This run uses the IHP SG13G2 PDK with a modified .lib file. The gates' delay, capacitance and power values were changed, so the results differ from those of the original IHP SG13G2. The other PDK files (.lef, .gds, wire RC) are unchanged.

<file path="config.mk">
export PLATFORM = ihp-sg13g2
export DESIGN_NAME = xnor_parity_sequencer
export DESIGN_NICKNAME = d
export VERILOG_FILES = /design/src/rtl/xnor_parity_sequencer.sv
export SDC_FILE = /design/constraint.sdc
export NUM_CORES = 1
export LEC_CHECK = 0
export BUFFER_PORTS_ARGS = -buffer_cell sg13g2_buf_2
export CAP_MARGIN = 40
export CORE_AREA = 20 20 83 86
export CTS_CLUSTER_DIAMETER = 120
export DETAILED_ROUTE_END_ITERATION = 12
export DIE_AREA = 0 0 103 106
export GPL_ROUTABILITY_DRIVEN = 0
export LIB_FILES = /design/modified/sg13g2_stdcell_typ_1p20V_25C.lib
export PLACE_DENSITY = 0.66
export SYNTH_ARGS = -nofsm -noshare
export SYNTH_HDL_FRONTEND = slang
export SYNTH_SLANG_ARGS = --single-unit
</file>
<file path="constraint.sdc">
create_clock -name clk -period 2.5 [get_ports clk]
set_input_delay 0.125 -clock clk [delete_from_list [all_inputs] [get_ports clk]]
set_output_delay 0.125 -clock clk [all_outputs]
set_load 0.1 [all_outputs]
</file>
<file path="src/rtl/xnor_parity_sequencer.sv">
// xnor_parity_sequencer: word parity via one time-shared two-stage XNOR cell, two bits/clock.
// Revision: 1.0
`default_nettype none

module xnor_cell (
  input  logic a,
  input  logic b,
  input  logic c,
  output logic e
);
  logic d;

  assign d = ~(a ^ b);
  assign e = ~(c ^ d);
endmodule

module xnor_parity_sequencer #(
  parameter int WIDTH = 8,
  parameter int CW    = $clog2(WIDTH/2) + 1
) (
  input  logic             clk,
  input  logic             rst_n,
  input  logic             start,
  input  logic [WIDTH-1:0] data_in,
  input  logic             exp_parity,
  output logic             busy,
  output logic             done,
  output logic             parity_out,
  output logic             parity_err,
  output logic [CW-1:0]    step_cnt
);

  typedef enum logic [1:0] {
    S_IDLE = 2'd0,
    S_RUN  = 2'd1,
    S_DONE = 2'd2
  } state_t;

  state_t           state_q;
  logic [WIDTH-1:0] shreg_q;
  logic [WIDTH-1:0] shreg_d;
  logic             acc_q;
  logic             acc_d;
  logic             exp_q;
  logic             busy_q;
  logic             done_q;
  logic             parity_q;
  logic             err_q;
  logic [CW-1:0]    step_cnt_q;
  logic [CW-1:0]    step_cnt_d;
  logic             last_step;

  // Running parity folds the two lowest unconsumed bits into acc each step.
  xnor_cell u_cell (
    .a (acc_q),
    .b (shreg_q[0]),
    .c (shreg_q[1]),
    .e (acc_d)
  );

  assign shreg_d    = shreg_q >> 2;
  assign step_cnt_d = step_cnt_q + CW'(1);
  assign last_step  = (step_cnt_q == CW'(WIDTH/2 - 1));

  always_ff @(posedge clk) begin
    if (!rst_n) begin
      state_q    <= S_IDLE;
      shreg_q    <= '0;
      acc_q      <= 1'b0;
      exp_q      <= 1'b0;
      busy_q     <= 1'b0;
      done_q     <= 1'b0;
      parity_q   <= 1'b0;
      err_q      <= 1'b0;
      step_cnt_q <= '0;
    end else begin
      case (state_q)
        S_IDLE, S_DONE: begin
          done_q <= 1'b0;
          if (start) begin
            shreg_q    <= data_in;
            exp_q      <= exp_parity;
            acc_q      <= 1'b0;
            step_cnt_q <= '0;
            busy_q     <= 1'b1;
            state_q    <= S_RUN;
          end else begin
            state_q <= S_IDLE;
          end
        end
        S_RUN: begin
          acc_q      <= acc_d;
          shreg_q    <= shreg_d;
          step_cnt_q <= step_cnt_d;
          if (last_step) begin
            parity_q <= acc_d;
            err_q    <= acc_d ^ exp_q;
            done_q   <= 1'b1;
            busy_q   <= 1'b0;
            state_q  <= S_DONE;
          end
        end
        default: begin
          state_q <= S_IDLE;
          busy_q  <= 1'b0;
          done_q  <= 1'b0;
        end
      endcase
    end
  end

  assign busy       = busy_q;
  assign done       = done_q;
  assign parity_out = parity_q;
  assign parity_err = err_q;
  assign step_cnt   = step_cnt_q;

endmodule

`default_nettype wire

</file>
<file path="ihp-sg13g2_excerpts/config.mk">
# From ihp-sg13g2/config.mk (excerpt)
# A value set with ?= is a default, which the design's own settings replace.
export DONT_USE_CELLS += \
sg13g2_lgcp_1 \
sg13g2_sighold \
sg13g2_slgcp_1 \
sg13g2_dfrbp_2
export IO_PLACER_V ?= Metal2
export IO_PLACER_H ?= Metal3
export CORE_MARGIN ?= 17.5
export PLACE_DENSITY ?= 0.65
export MIN_ROUTING_LAYER    ?= Metal2
export MAX_ROUTING_LAYER    ?= Metal5
</file>
<file path="ihp-sg13g2_excerpts/tech.lef">
# From ihp-sg13g2/lef/sg13g2_tech.lef (excerpt)
LAYER Metal1
  TYPE ROUTING ;
  DIRECTION HORIZONTAL ;
  PITCH 0.42 ;
  WIDTH 0.16 ;
END Metal1
LAYER Metal2
  TYPE ROUTING ;
  DIRECTION VERTICAL ;
  PITCH 0.48 ;
  WIDTH 0.20 ;
END Metal2
LAYER Metal3
  TYPE ROUTING ;
  DIRECTION HORIZONTAL ;
  PITCH 0.42 ;
  WIDTH 0.20 ;
END Metal3
LAYER Metal4
  TYPE ROUTING ;
  DIRECTION VERTICAL ;
  PITCH 0.48 ;
  WIDTH 0.20 ;
END Metal4
LAYER Metal5
  TYPE ROUTING ;
  DIRECTION HORIZONTAL ;
  PITCH 0.42 ;
  WIDTH 0.20 ;
END Metal5
# From ihp-sg13g2/lef/sg13g2_stdcell.lef (excerpt)
SITE CoreSite
  CLASS CORE ;
  SIZE 0.48 BY 3.78 ;
END CoreSite
</file>
<file path="ihp-sg13g2_excerpts/setRC.tcl">
# From ihp-sg13g2/setRC.tcl (excerpt)
# Resistance in kohm and capacitance in pF, per um of wire. Final timing uses extracted values instead.
set_layer_rc -layer Metal2 -resistance 2.53519E-03 -capacitance 1.69121E-04
set_layer_rc -layer Metal3 -resistance 1.54329E-03 -capacitance 1.82832E-04
set_layer_rc -layer Metal4 -resistance 6.31424E-04 -capacitance 1.66454E-04
set_layer_rc -layer Metal5 -resistance 6.84051E-04 -capacitance 8.57431E-05
set_wire_rc -signal -resistance 2.07259E-03 -capacitance 1.73072E-04
set_wire_rc -clock -resistance 2.48603E-03 -capacitance 1.44812E-04
</file>
<file path="ihp-sg13g2_excerpts/modified/cells.lib">
/* modified .lib (not the original values) */
/* Excerpt of the modified library that the flow read. Cells: for some kinds of gate, the type with
   the most total area after synthesis of run 1. It also covers part of the worst setup path after
   layout of run 1. Some of that path's arcs have their delay table, with only the index points near
   the path's slews and loads. Of an arc's conditions, only those that set its delay on the path are
   kept. Further tables are examples, with their first few index points only. Everything else is
   left out. */
/* /design/modified/sg13g2_stdcell_typ_1p20V_25C.lib (modified) */
library (sg13g2_stdcell_typ_1p20V_25C) {
  delay_model : table_lookup;
  capacitive_load_unit (1,pf);
  leakage_power_unit : "1pW";
  time_unit : "1ns";
  voltage_unit : "1V";
  nom_voltage : 1.2;
  power_lut_template (POWER_7x7ds1) {
    variable_1 : input_transition_time;
    variable_2 : total_output_net_capacitance;
  }
  lu_table_template (TIMING_DELAY_7x7ds1) {
    variable_1 : input_net_transition;
    variable_2 : total_output_net_capacitance;
  }
  power_lut_template (passive_POWER_7x1ds1) {
    variable_1 : input_transition_time;
  }
  cell (sg13g2_a21oi_1) {
    area : 9.072;
    cell_leakage_power : 121.346;
    pin (Y) {
      direction : "output";
      function : "!((A1*A2)+B1)";
      timing () {
        related_pin : "A1";
        timing_sense : negative_unate;
        timing_type : combinational;
        cell_rise (TIMING_DELAY_7x7ds1) {
          index_1 ("0.0186, 0.0966");
          index_2 ("0.001, 0.0234, 0.039");
          values ( \
            "0.045972, 0.175129, 0.263361", \
            "0.0711948, 0.206939, 0.295587" \
          );
        }
      }
    }
    pin (A1) {
      direction : "input";
      capacitance : 0.00265225;
    }
    pin (A2) {
      direction : "input";
      capacitance : 0.00268355;
    }
    pin (B1) {
      direction : "input";
      capacitance : 0.0025329;
    }
  }
  cell (sg13g2_and2_1) {
    area : 9.072;
    cell_leakage_power : 123.849;
    pin (X) {
      direction : "output";
      function : "(A*B)";
      timing () {
        related_pin : "B";
        timing_sense : positive_unate;
        timing_type : combinational;
        cell_fall (TIMING_DELAY_7x7ds1) {
          index_1 ("0.0186, 0.0966, 0.174");
          index_2 ("0.001, 0.0234");
          values ( \
            "0.082336, 0.158073", \
            "0.13047, 0.207723", \
            "0.161955, 0.241014" \
          );
        }
      }
      internal_power () {
        related_pin : "B";
        rise_power (POWER_7x7ds1) {
          index_1 ("0.0186, 0.0966");
          index_2 ("0.001, 0.0234, 0.039");
          values ( \
            "0.00905876, 0.00952533, 0.00952805", \
            "0.00877296, 0.00919062, 0.0093023" \
          );
        }
      }
    }
    pin (A) {
      direction : "input";
      capacitance : 0.00213575;
    }
    pin (B) {
      direction : "input";
      capacitance : 0.00213034;
    }
  }
  cell (sg13g2_buf_1) {
    area : 7.2576;
    pin (X) {
      direction : "output";
      function : "A";
      timing () {
        related_pin : "A";
        timing_sense : positive_unate;
        timing_type : combinational;
        cell_rise (TIMING_DELAY_7x7ds1) {
          index_1 ("0.0186, 0.0966, 0.174");
          index_2 ("0.001, 0.0234, 0.039");
          values ( \
            "0.05318, 0.123387, 0.170013", \
            "0.0887825, 0.159674, 0.206376", \
            "0.111053, 0.182734, 0.229347" \
          );
        }
      }
    }
    pin (A) {
      direction : "input";
      capacitance : 0.00194652;
    }
  }
  cell (sg13g2_buf_8) {
    area : 23.5872;
    cell_leakage_power : 540.298;
    pin (X) {
      direction : "output";
      function : "A";
    }
    pin (A) {
      direction : "input";
      capacitance : 0.00736657;
    }
  }
  cell (sg13g2_dfrbpq_1) {
    area : 48.9888;
    cell_leakage_power : 423.728;
    pin (Q) {
      direction : "output";
      function : "IQ";
      timing () {
        related_pin : "CLK";
        timing_sense : non_unate;
        timing_type : rising_edge;
        cell_fall (TIMING_DELAY_7x7ds1) {
          index_1 ("0.0186, 0.0966");
          index_2 ("0.001, 0.0234, 0.039");
          values ( \
            "0.169714, 0.23003, 0.268104", \
            "0.211083, 0.271538, 0.309763" \
          );
        }
      }
    }
    pin (CLK) {
      direction : "input";
      capacitance : 0.00288047;
      internal_power () {
        rise_power (passive_POWER_7x1ds1) {
          index_1 ("0.0186, 0.0966, 0.174");
          values ( \
            "0.00938978, 0.00906142, 0.00908386" \
          );
        }
      }
    }
    pin (D) {
      direction : "input";
      capacitance : 0.0014764;
    }
    pin (RESET_B) {
      direction : "input";
      capacitance : 0.00529013;
    }
    ff (IQ,IQN) {
      clear : "RESET_B'";
      clocked_on : "CLK";
      next_state : "D";
    }
  }
  cell (sg13g2_inv_1) {
    area : 5.4432;
    cell_leakage_power : 64.8933;
    pin (Y) {
      direction : "output";
      function : "!(A)";
      timing () {
        related_pin : "A";
        timing_sense : negative_unate;
        timing_type : combinational;
        cell_rise (TIMING_DELAY_7x7ds1) {
          index_1 ("0.0186, 0.0966");
          index_2 ("0.001, 0.0234, 0.039");
          values ( \
            "0.0158348, 0.0653706, 0.0986655", \
            "0.0306717, 0.0980818, 0.132703" \
          );
        }
      }
    }
    pin (A) {
      direction : "input";
      capacitance : 0.00235131;
    }
  }
  cell (sg13g2_mux2_1) {
    area : 18.144;
    cell_leakage_power : 165.047;
    pin (X) {
      direction : "output";
      function : "(!S*A0)+(S*A1)";
      timing () {
        related_pin : "S";
        timing_sense : negative_unate;
        timing_type : combinational;
        when : "(A0 * !A1)";
        cell_fall (TIMING_DELAY_7x7ds1) {
          index_1 ("0.0186, 0.0966, 0.174");
          index_2 ("0.001, 0.0234, 0.039");
          values ( \
            "0.170487, 0.251761, 0.296198", \
            "0.21155, 0.292736, 0.337323", \
            "0.237717, 0.318758, 0.363528" \
          );
        }
      }
      internal_power () {
        related_pin : "S";
        rise_power (POWER_7x7ds1) {
          index_1 ("0.0186, 0.0966, 0.174");
          index_2 ("0.001, 0.0234");
          values ( \
            "0.00971214, 0.0101194", \
            "0.00961441, 0.010001", \
            "0.00958103, 0.00989186" \
          );
        }
      }
    }
    pin (A0) {
      direction : "input";
      capacitance : 0.00236347;
    }
    pin (A1) {
      direction : "input";
      capacitance : 0.00245192;
    }
    pin (S) {
      direction : "input";
      capacitance : 0.00429276;
    }
  }
  cell (sg13g2_nand3b_1) {
    area : 12.7008;
    cell_leakage_power : 106.274;
    pin (Y) {
      direction : "output";
      function : "!(!A_N*B*C)";
      timing () {
        related_pin : "A_N";
        timing_sense : positive_unate;
        timing_type : combinational;
        cell_rise (TIMING_DELAY_7x7ds1) {
          index_1 ("0.0186, 0.0966");
          index_2 ("0.001, 0.0234");
          values ( \
            "0.0389846, 0.084845", \
            "0.0627264, 0.109036" \
          );
        }
      }
    }
    pin (A_N) {
      direction : "input";
      capacitance : 0.00208921;
    }
    pin (B) {
      direction : "input";
      capacitance : 0.0027947;
    }
    pin (C) {
      direction : "input";
      capacitance : 0.00281045;
    }
  }
  cell (sg13g2_nor2b_1) {
    area : 9.072;
    cell_leakage_power : 145.889;
    pin (Y) {
      direction : "output";
      function : "!(A+!B_N)";
    }
    pin (A) {
      direction : "input";
      capacitance : 0.00230955;
    }
    pin (B_N) {
      direction : "input";
      capacitance : 0.00179008;
    }
  }
  cell (sg13g2_nor2b_2) {
    area : 12.7008;
    pin (Y) {
      direction : "output";
      function : "!(A+!B_N)";
      timing () {
        related_pin : "A";
        timing_sense : negative_unate;
        timing_type : combinational;
        cell_rise (TIMING_DELAY_7x7ds1) {
          index_1 ("0.0186, 0.0966");
          index_2 ("0.001, 0.0468");
          values ( \
            "0.0230414, 0.125189", \
            "0.038479, 0.151682" \
          );
        }
      }
    }
    pin (A) {
      direction : "input";
      capacitance : 0.0044806;
    }
    pin (B_N) {
      direction : "input";
      capacitance : 0.00211757;
    }
  }
  cell (sg13g2_o21ai_1) {
    area : 9.072;
    cell_leakage_power : 75.984;
    pin (Y) {
      direction : "output";
      function : "!((A1+A2)*B1)";
      timing () {
        related_pin : "A1";
        timing_sense : negative_unate;
        timing_type : combinational;
        cell_rise (TIMING_DELAY_7x7ds1) {
          index_1 ("0.0186, 0.0966, 0.174");
          index_2 ("0.001, 0.0234");
          values ( \
            "0.0481259, 0.161011", \
            "0.0686508, 0.184343", \
            "0.0819965, 0.204311" \
          );
        }
      }
    }
    pin (A1) {
      direction : "input";
      capacitance : 0.0030344;
    }
    pin (A2) {
      direction : "input";
      capacitance : 0.00300654;
    }
    pin (B1) {
      direction : "input";
      capacitance : 0.00288867;
    }
  }
  cell (sg13g2_tiehi) {
    area : 7.2576;
    cell_leakage_power : 73.1633;
    pin (L_HI) {
      direction : "output";
      function : "1";
    }
  }
  cell (sg13g2_xnor2_1) {
    area : 14.5152;
    cell_leakage_power : 146.075;
    pin (Y) {
      direction : "output";
      function : "!(A^B)";
      timing () {
        related_pin : "A";
        timing_sense : non_unate;
        timing_type : combinational;
        cell_rise (TIMING_DELAY_7x7ds1) {
          index_1 ("0.0186, 0.0966");
          index_2 ("0.001, 0.0234");
          values ( \
            "0.0543961, 0.186415", \
            "0.0819378, 0.218583" \
          );
        }
      }
    }
    pin (A) {
      direction : "input";
      capacitance : 0.00522826;
    }
    pin (B) {
      direction : "input";
      capacitance : 0.00473213;
    }
  }
}
</file>
# results with the modified .lib
Use of the excerpt's cells after synthesis of run 1
Instances and area
  dfrbpq_1: count 19, area of all instances 930.8 um2
  mux2_1: count 11, area of all instances 199.6 um2
  and2_1: count 9, area of all instances 81.6 um2
  nor2b_1: count 7, area of all instances 63.5 um2
  xnor2_1: count 4, area of all instances 58.1 um2
  a21oi_1: count 4, area of all instances 36.3 um2
  nand3b_1: count 2, area of all instances 25.4 um2
  buf_8: count 1, area of all instances 23.6 um2
  o21ai_1: count 2, area of all instances 18.1 um2
  buf_1: count 2, area of all instances 14.5 um2
  nor2b_2: count 1, area of all instances 12.7 um2
  tiehi: count 1, area of all instances 7.3 um2
  inv_1: count 1, area of all instances 5.4 um2
  other types (8): count 19, area of all instances 206.7 um2
  all cells: count 83, area of all instances 1683.6 um2

Worst setup path after layout of run 1, arc by arc
With extracted wires. A load is pins plus wire; the timer also models wire resistance, so a delay can differ from the table's value at that load.
Launch
  path kind: reg2reg
  clock arrival at the launching flip-flop: 0.1987 ns
Arcs
  dfrbpq_1: pins CLK to Q, transitions rise to fall, wire delay to the input 0.0000 ns, input transition 0.0652 ns, output load 0.0149 pF, arc delay 0.2320 ns
  nor2b_2: pins A to Y, transitions fall to rise, wire delay to the input 0.0001 ns, input transition 0.0593 ns, output load 0.0176 pF, arc delay 0.0700 ns
  buf_1: pins A to X, transitions rise to rise, wire delay to the input 0.0002 ns, input transition 0.0691 ns, output load 0.0318 pF, arc delay 0.1719 ns
  buf_1: pins A to X, transitions rise to rise, wire delay to the input 0.0002 ns, input transition 0.1450 ns, output load 0.0212 pF, arc delay 0.1671 ns
  mux2_1: pins S to X, transitions rise to fall, wire delay to the input 0.0001 ns, input transition 0.1016 ns, output load 0.0045 pF, arc delay 0.2259 ns
  mux2_1: pins A1 to X, transitions fall to fall, wire delay to the input 0.0000 ns, input transition 0.0476 ns, output load 0.0030 pF, arc delay 0.1419 ns
  and2_1: pins B to X, transitions fall to fall, wire delay to the input 0.0000 ns, input transition 0.0435 ns, output load 0.0018 pF, arc delay 0.1003 ns
End of the path
  data arrival time: 1.3086 ns
  data required time: 2.5856 ns
  path slack: 1.2770 ns

# results with the modified .lib
==> flow_metrics.py, run 1 <==
metrics = {
    "status": {
        "status": "completed",
    },
    "clock_network": {
        "cts_sinks": 19,
        "clkLatencyLatePin_ps": 200,
        "postCtsSetupRepairBufs": 0,
        "cts-root-buf": "buf_2",
        "cts_resized": 0,
        "cts_buffer_depth": 2,
        "cts_tree": "done",
        "cts_buffers": 5,
        "cts.htree.levels": 2,
        "path_clk_slew_ps": 70,
        "holdBufCountCts": 0,
    },
    "pwr": {
        "clock_power_share_pct": 20.3,
        "intPower_mw": 0.444,
        "switching_share_pct": 18.9,
        "power.static_leakage_nw": 142,
        "seq_power_share_pct": 67.0,
        "ir_worst_vdd_mv": 1.64,
        "total_power_mw": 0.548,
        "p_per_area_nw_per_um2": 272,
        "switching_power_mw": 0.104,
        "p_comb_share_pct": 12.6,
    },
    "route": {
        "drtIter0Drc": 32,
        "avgViaCountPerCell": 4.94,
        "route.final.wire_length_um": 2580,
        "ant_nets": 0,
        "drc": 0,
        "routedWlPerCell_um": 20.7,
        "vias": 618,
        "first_pass_iters": 4,
    },
    "placed_design": {
        "dp.final_hpwl_um": 2130,
        "portBuffers": 18,
    },
    "timing": {
        "finalHoldViolations": 0,
        "drv_fanout": 0,
        "worst_pin_slew_ps": 231,
        "rsz0062_at_grt": "false",
        "finClkSkew_ps": 7.11,
        "max_freq_mhz": 818,
        "slew_violations": 0,
        "slew_headroom_pct": 90.8,
        "finalCritPeriodShare_pct": 48.9,
        "setup_tns_ps": 0,
        "setup_violations": 0,
        "post-route-min-period_ps": 1220,
    },
    "die": {
        "ioPinCount": 19,
        "fp.dieW_um": 103,
        "core_sq_um": 3770,
        "tap_cells": 0,
        "start_util_pct": 44.6,
        "rows": 16,
        "die-area_sq_um": 10900,
        "die_height_um": 106,
    },
    "setup_path": {
        "cp-start-kind": "flip-flop",
        "crit_fanout": 6,
        "r2r-start": "state_q[0]",
        "r2r_end": "shreg_q[5]",
        "worst_r2r_path_depth": 6,
        "cp.arrival_ps": 1310,
        "crit_required_ps": 2590,
        "reg2reg_slack_ps": 1280,
        "worstSetupPathType": "flip-flop to flip-flop",
        "crit_path_end_kind": "flip-flop",
    },
    "synthesis": {
        "syn_avg_cell_area_sq_um": 20.3,
        "yosysSeqAreaShare_pct": 55.3,
        "yosys_warnings": 1,
        "ys_types": 21,
        "syn_area_sq_um": 1680,
        "syn_inst": 83,
        "yosys_register_bits": 19,
    },
    "grt": {
        "first_global_vias": 694,
        "overflow": 0,
        "grt_antenna_before_repair": 0,
        "grt_first_pass_wirelength_um": 4310,
        "grt_util_all_layers_pct": 3.81,
        "grt_max_degree": 9,
    },
    "layout": {
        "fill_cells": 207,
        "mostFrequentLayoutCell": "buf_2",
        "syn_to_final_growth_pct": 19.6,
        "final_layout_size_suffix_gt1_share_pct": 22.4,
        "regArea_sq_um": 931,
        "multi_input_area_sq_um": 688,
        "n_antenna_cell": 0,
        "nets": 138,
        "layout_common_cells": "buf_2, dfrbpq_1, tiehi",
    },
    "min_path": {
        "holdPathEnd": "shreg_q[7]",
        "min-delay-start": "data_in[7]",
        "min_delay_path_depth": 3,
        "hold_class": "input pin to flip-flop",
    },
    "flow_run": {
        "cap_viol_max_count": 0,
    },
}
==> state kept, by name, summed over array words and instances (netlist names) <==
register    cells
state_q         2
step_cnt        3
parity_out      1
shreg_q         8
done            1
busy            1
acc_q           1
parity_err      1
exp_q           1
==> area by class of cell <==
cell class                 instances  area share, %
sequential                        19           46.2
multi-input combinational         58           34.1
clock buffer                       6           2.97
inverter                           1          0.270
timing repair buffer              22           9.55
tie                               19           6.85
==> cells by family (layout without fill, tap and decap cells) <==
| logic type | after synthesis | count (layout) | share of synthesized area (%) |
|---|---|---|---|
| muxes | 14 | 14 | 15.4 |
| other | 1 | 19 | 0.431 |
| and+or+nand+nor | 30 | 30 | 15.9 |
| DFF | 19 | 19 | 55.3 |
| AOI/OAI and AO/OA | 9 | 9 | 5.17 |
| xor gates and xnor gates | 5 | 5 | 4.31 |
| buffers and inverters | 5 | 29 | 3.45 |
==> stage by stage <==
stage	area [sq um]	hold WS, ps	worst slack, ps	utilization [%]	cells
after floorplan	1810	242	1250	-	101
after global placement	1950	281	1320	51.8	119
after detailed placement	1950	287	1290	51.8	119
after CTS	2010	102	1280	53.4	125
after global routing	2010	100	1200	53.4	125
final	2010	115	1280	53.4	125
==> worst max-delay path by stage <==
stage                            from          to  depth (start not counted)
after floorplan           step_cnt[0]  parity_out                          4
after global placement          start  shreg_q[5]                          7
after detailed placement        start  shreg_q[5]                          7
after CTS                  state_q[0]  shreg_q[5]                          6
after global routing       state_q[0]  shreg_q[5]                          6
final                      state_q[0]  shreg_q[5]                          6
==> power groups by stage <==
stage,Sequential [mW],Combinational [mW],Clock [mW]
global route,0.367,0.0760,0.128
global placement,0.373,0.0686,0
finish,0.367,0.0692,0.111
CTS,0.367,0.0692,0.116
detailed placement,0.374,0.0690,0
floorplan,0.382,0.0487,0
==> synth_stat cells (all sizes together) <==
master,instances,area (sq um)
a21oi,4,36.3
a22oi,3,32.5
and2,9,81.6
buf,4,52.6
dfrbpq,19,931
inv,1,5.44
mux2,14,259
nand2,2,14.5
nand2b,2,18.1
nand3,1,9.07
nand3b,2,25.4
nor2,6,43.5
nor2b,8,76.2
o21ai,2,18.1
tiehi,1,7.26
xnor2,4,58.1
xor2,1,14.5
==> metal layers <==
metal	track usage [%]	up-vias	routed length (um)
Metal1	-	356	-
Metal2	9.66	258	1380
Metal3	6.09	4	1180
Metal4	0	0	28
Metal5	0	-	0
==> critical path, cell delays in order (launching register included) <==
cell	delay (ps)
dfrbpq_1	230
nor2b_2	70
buf_1	170
buf_1	170
mux2_1	230
mux2_1	140
and2_1	100
Power figures use the tool's default switching activity.
==> inputs of run 2 (changes only) <==
Settings changed: ABC_AREA set to 1, PLACE_DENSITY 0.66 to unset.
Clock period 2.5 ns to 1.3 ns, I/O delays scaled along.
# results with the modified .lib
==> flow_metrics.py, run 2 <==
metrics = {
    "timing": {
        "slew_violations": 0,
        "max_freq_mhz": 1220,
        "finalCritPeriodShare_pct": 63.2,
        "post-route-min-period_ps": 822,
        "setup_tns_ps": 0,
        "drv_fanout": 0,
        "finalHoldViolations": 0,
        "setup_violations": 0,
        "worst_pin_slew_ps": 230,
        "slew_headroom_pct": 90.8,
        "rsz0062_at_grt": "false",
        "finClkSkew_ps": 8.13,
    },
    "grt": {
        "grt_util_metal2_pct": 9.84,
        "overflow": 0,
        "grt_antenna_before_repair": 0,
        "use_metal4_pct": 0,
        "use_metal3_pct": 5.92,
        "first_global_vias": 776,
        "top_usage_layer": "Metal2",
        "grt_first_pass_wirelength_um": 4500,
        "grt_max_degree": 9,
        "grt_util_all_layers_pct": 3.80,
    },
    "layout": {
        "top_register": "shreg_q",
        "n_antenna_cell": 0,
        "finalNonFillerCells": 147,
        "fill_cells": 234,
        "final_core_util_pct": 52.7,
        "mostFrequentLayoutCell": "buf_2",
        "final_layout_size_suffix_gt1_share_pct": 22.4,
        "largest_reg_flops": 8,
        "finalInstanceArea_sq_um": 1990,
        "layout_common_cells": "buf_2, dfrbpq_1, tiehi",
        "nets": 160,
        "syn_to_final_growth_pct": 20.8,
        "regArea_sq_um": 931,
        "multi_input_area_sq_um": 577,
    },
    "synthesis": {
        "netlist_top_cells_area": "dfrbpq_1, o21ai_1, nand2_1",
        "synthFlopType": "dfrbpq_1",
        "yosys_warnings": 1,
        "syn_avg_cell_area_sq_um": 15.8,
        "yosys_register_bits": 19,
        "synth.top_cell.area_share_pct": 56.6,
        "syn_inst": 104,
        "synth.most_common_cell": "dfrbpq_1",
        "yosysTopAreaCell": "dfrbpq_1",
        "synthTopCellsByCount": "dfrbpq_1, nand2_1, o21ai_1, inv_1",
        "ys_types": 18,
        "yosysSeqAreaShare_pct": 56.6,
        "syn_area_sq_um": 1650,
    },
    "clock_network": {
        "cts-root-buf": "buf_2",
        "holdBufCountCts": 0,
        "cts_buffer_depth": 2,
        "cts_tree": "done",
        "cts_resized": 0,
        "cts.htree.levels": 2,
        "cts_sinks": 19,
        "clkLatencyLatePin_ps": 200,
        "postCtsSetupRepairBufs": 0,
        "cts_buffers": 5,
        "path_clk_slew_ps": 70,
    },
    "die": {
        "tap_cells": 0,
        "die-area_sq_um": 10900,
        "die_height_um": 106,
        "core_sq_um": 3770,
        "ioPinCount": 19,
        "start_util_pct": 43.6,
        "fp.dieW_um": 103,
        "rows": 16,
    },
    "placed_design": {
        "dp.final_hpwl_um": 2220,
        "portBuffers": 18,
        "dp.cells": 141,
        "placed_area_sq_um": 1930,
    },
    "setup_path": {
        "reg2reg_slack_ps": 480,
        "cp-start-kind": "flip-flop",
        "crit_fanout": 8,
        "cp.arrival_ps": 900,
        "worstSetupPathType": "flip-flop to flip-flop",
        "crit_required_ps": 1380,
        "crit_path_end_kind": "flip-flop",
    },
    "route": {
        "route.final.wire_length_um": 2730,
        "routedWlPerCell_um": 18.6,
        "ant_nets": 0,
        "drtIter0Drc": 23,
        "drc": 0,
        "avgViaCountPerCell": 4.97,
        "first_pass_iters": 3,
        "vias": 730,
    },
    "pwr": {
        "total_power_mw": 1.04,
        "ir_worst_vdd_mv": 6.15,
        "p_per_area_nw_per_um2": 523,
        "power.static_leakage_nw": 138,
    },
    "min_path": {
        "hold_class": "input pin to flip-flop",
    },
    "flow_run": {
        "cap_viol_max_count": 0,
    },
    "status": {
        "status": "completed",
    },
}
[run 2: kinds of logic (layout without fill, tap and decap cells)]
family / after synthesis / in the layout / share of synthesized area [%]
buffers and inverters: 18 / 43 / 7.94
AO/OA/AOI/OAI: 24 / 24 / 13.4
AND/OR/NAND/NOR: 42 / 42 / 21.6
flip-flops: 19 / 19 / 56.6
other: 1 / 19 / 0.441
[run 2: critical path, stage by stage, from the launching register on]
cell and delay, ps:
dfrbpq_1 240, inv_4 30, nor2_2 70, buf_1 180
inv_2 80, o21ai_1 40, a21oi_1 70
[run 2: per-stage QoR]
stage          hold WS (ps)  setup WS [ps]
5_1_grt                25.1            389
4_1_cts                31.6            469
6_report               44.1            478
3_5_place_dp            256            481
3_3_place_gp            250            515
2_1_floorplan           180            315
[run 2: path summary, 6_finish.rpt]
path	from	end	cells after the start
setup / recovery	state_q[0]	shreg_q[1]	6
hold / removal	data_in[7]	shreg_q[7]	3
setup reg to reg	state_q[0]	shreg_q[1]	6
hold reg to reg	parity_out	parity_out	2
[run 2: final cells by class]
type / count / area share, %
inverters: 16 / 4.93
clock buffers: 6 / 3.01
tie cells: 19 / 6.93
flip-flops and latches: 19 / 46.8
multi-input cells: 66 / 29.0
repair buffers: 21 / 9.31
[run 2: power by group]
part	internal (mW)	total, mW	switching (mW)
clock	0.0894	0.215	0.125
sequential	0.702	0.714	0.0116
combinational	0.0348	0.113	0.0778
[run 2: layer usage]
layer | part of all wire [%] | vias up | wire, um
Metal5 | 0 | - | 0
Metal4 | 1.8 | 0 | 49
Metal3 | 42 | 8 | 1160
Metal2 | 56 | 300 | 1520
Metal1 | - | 422 | -
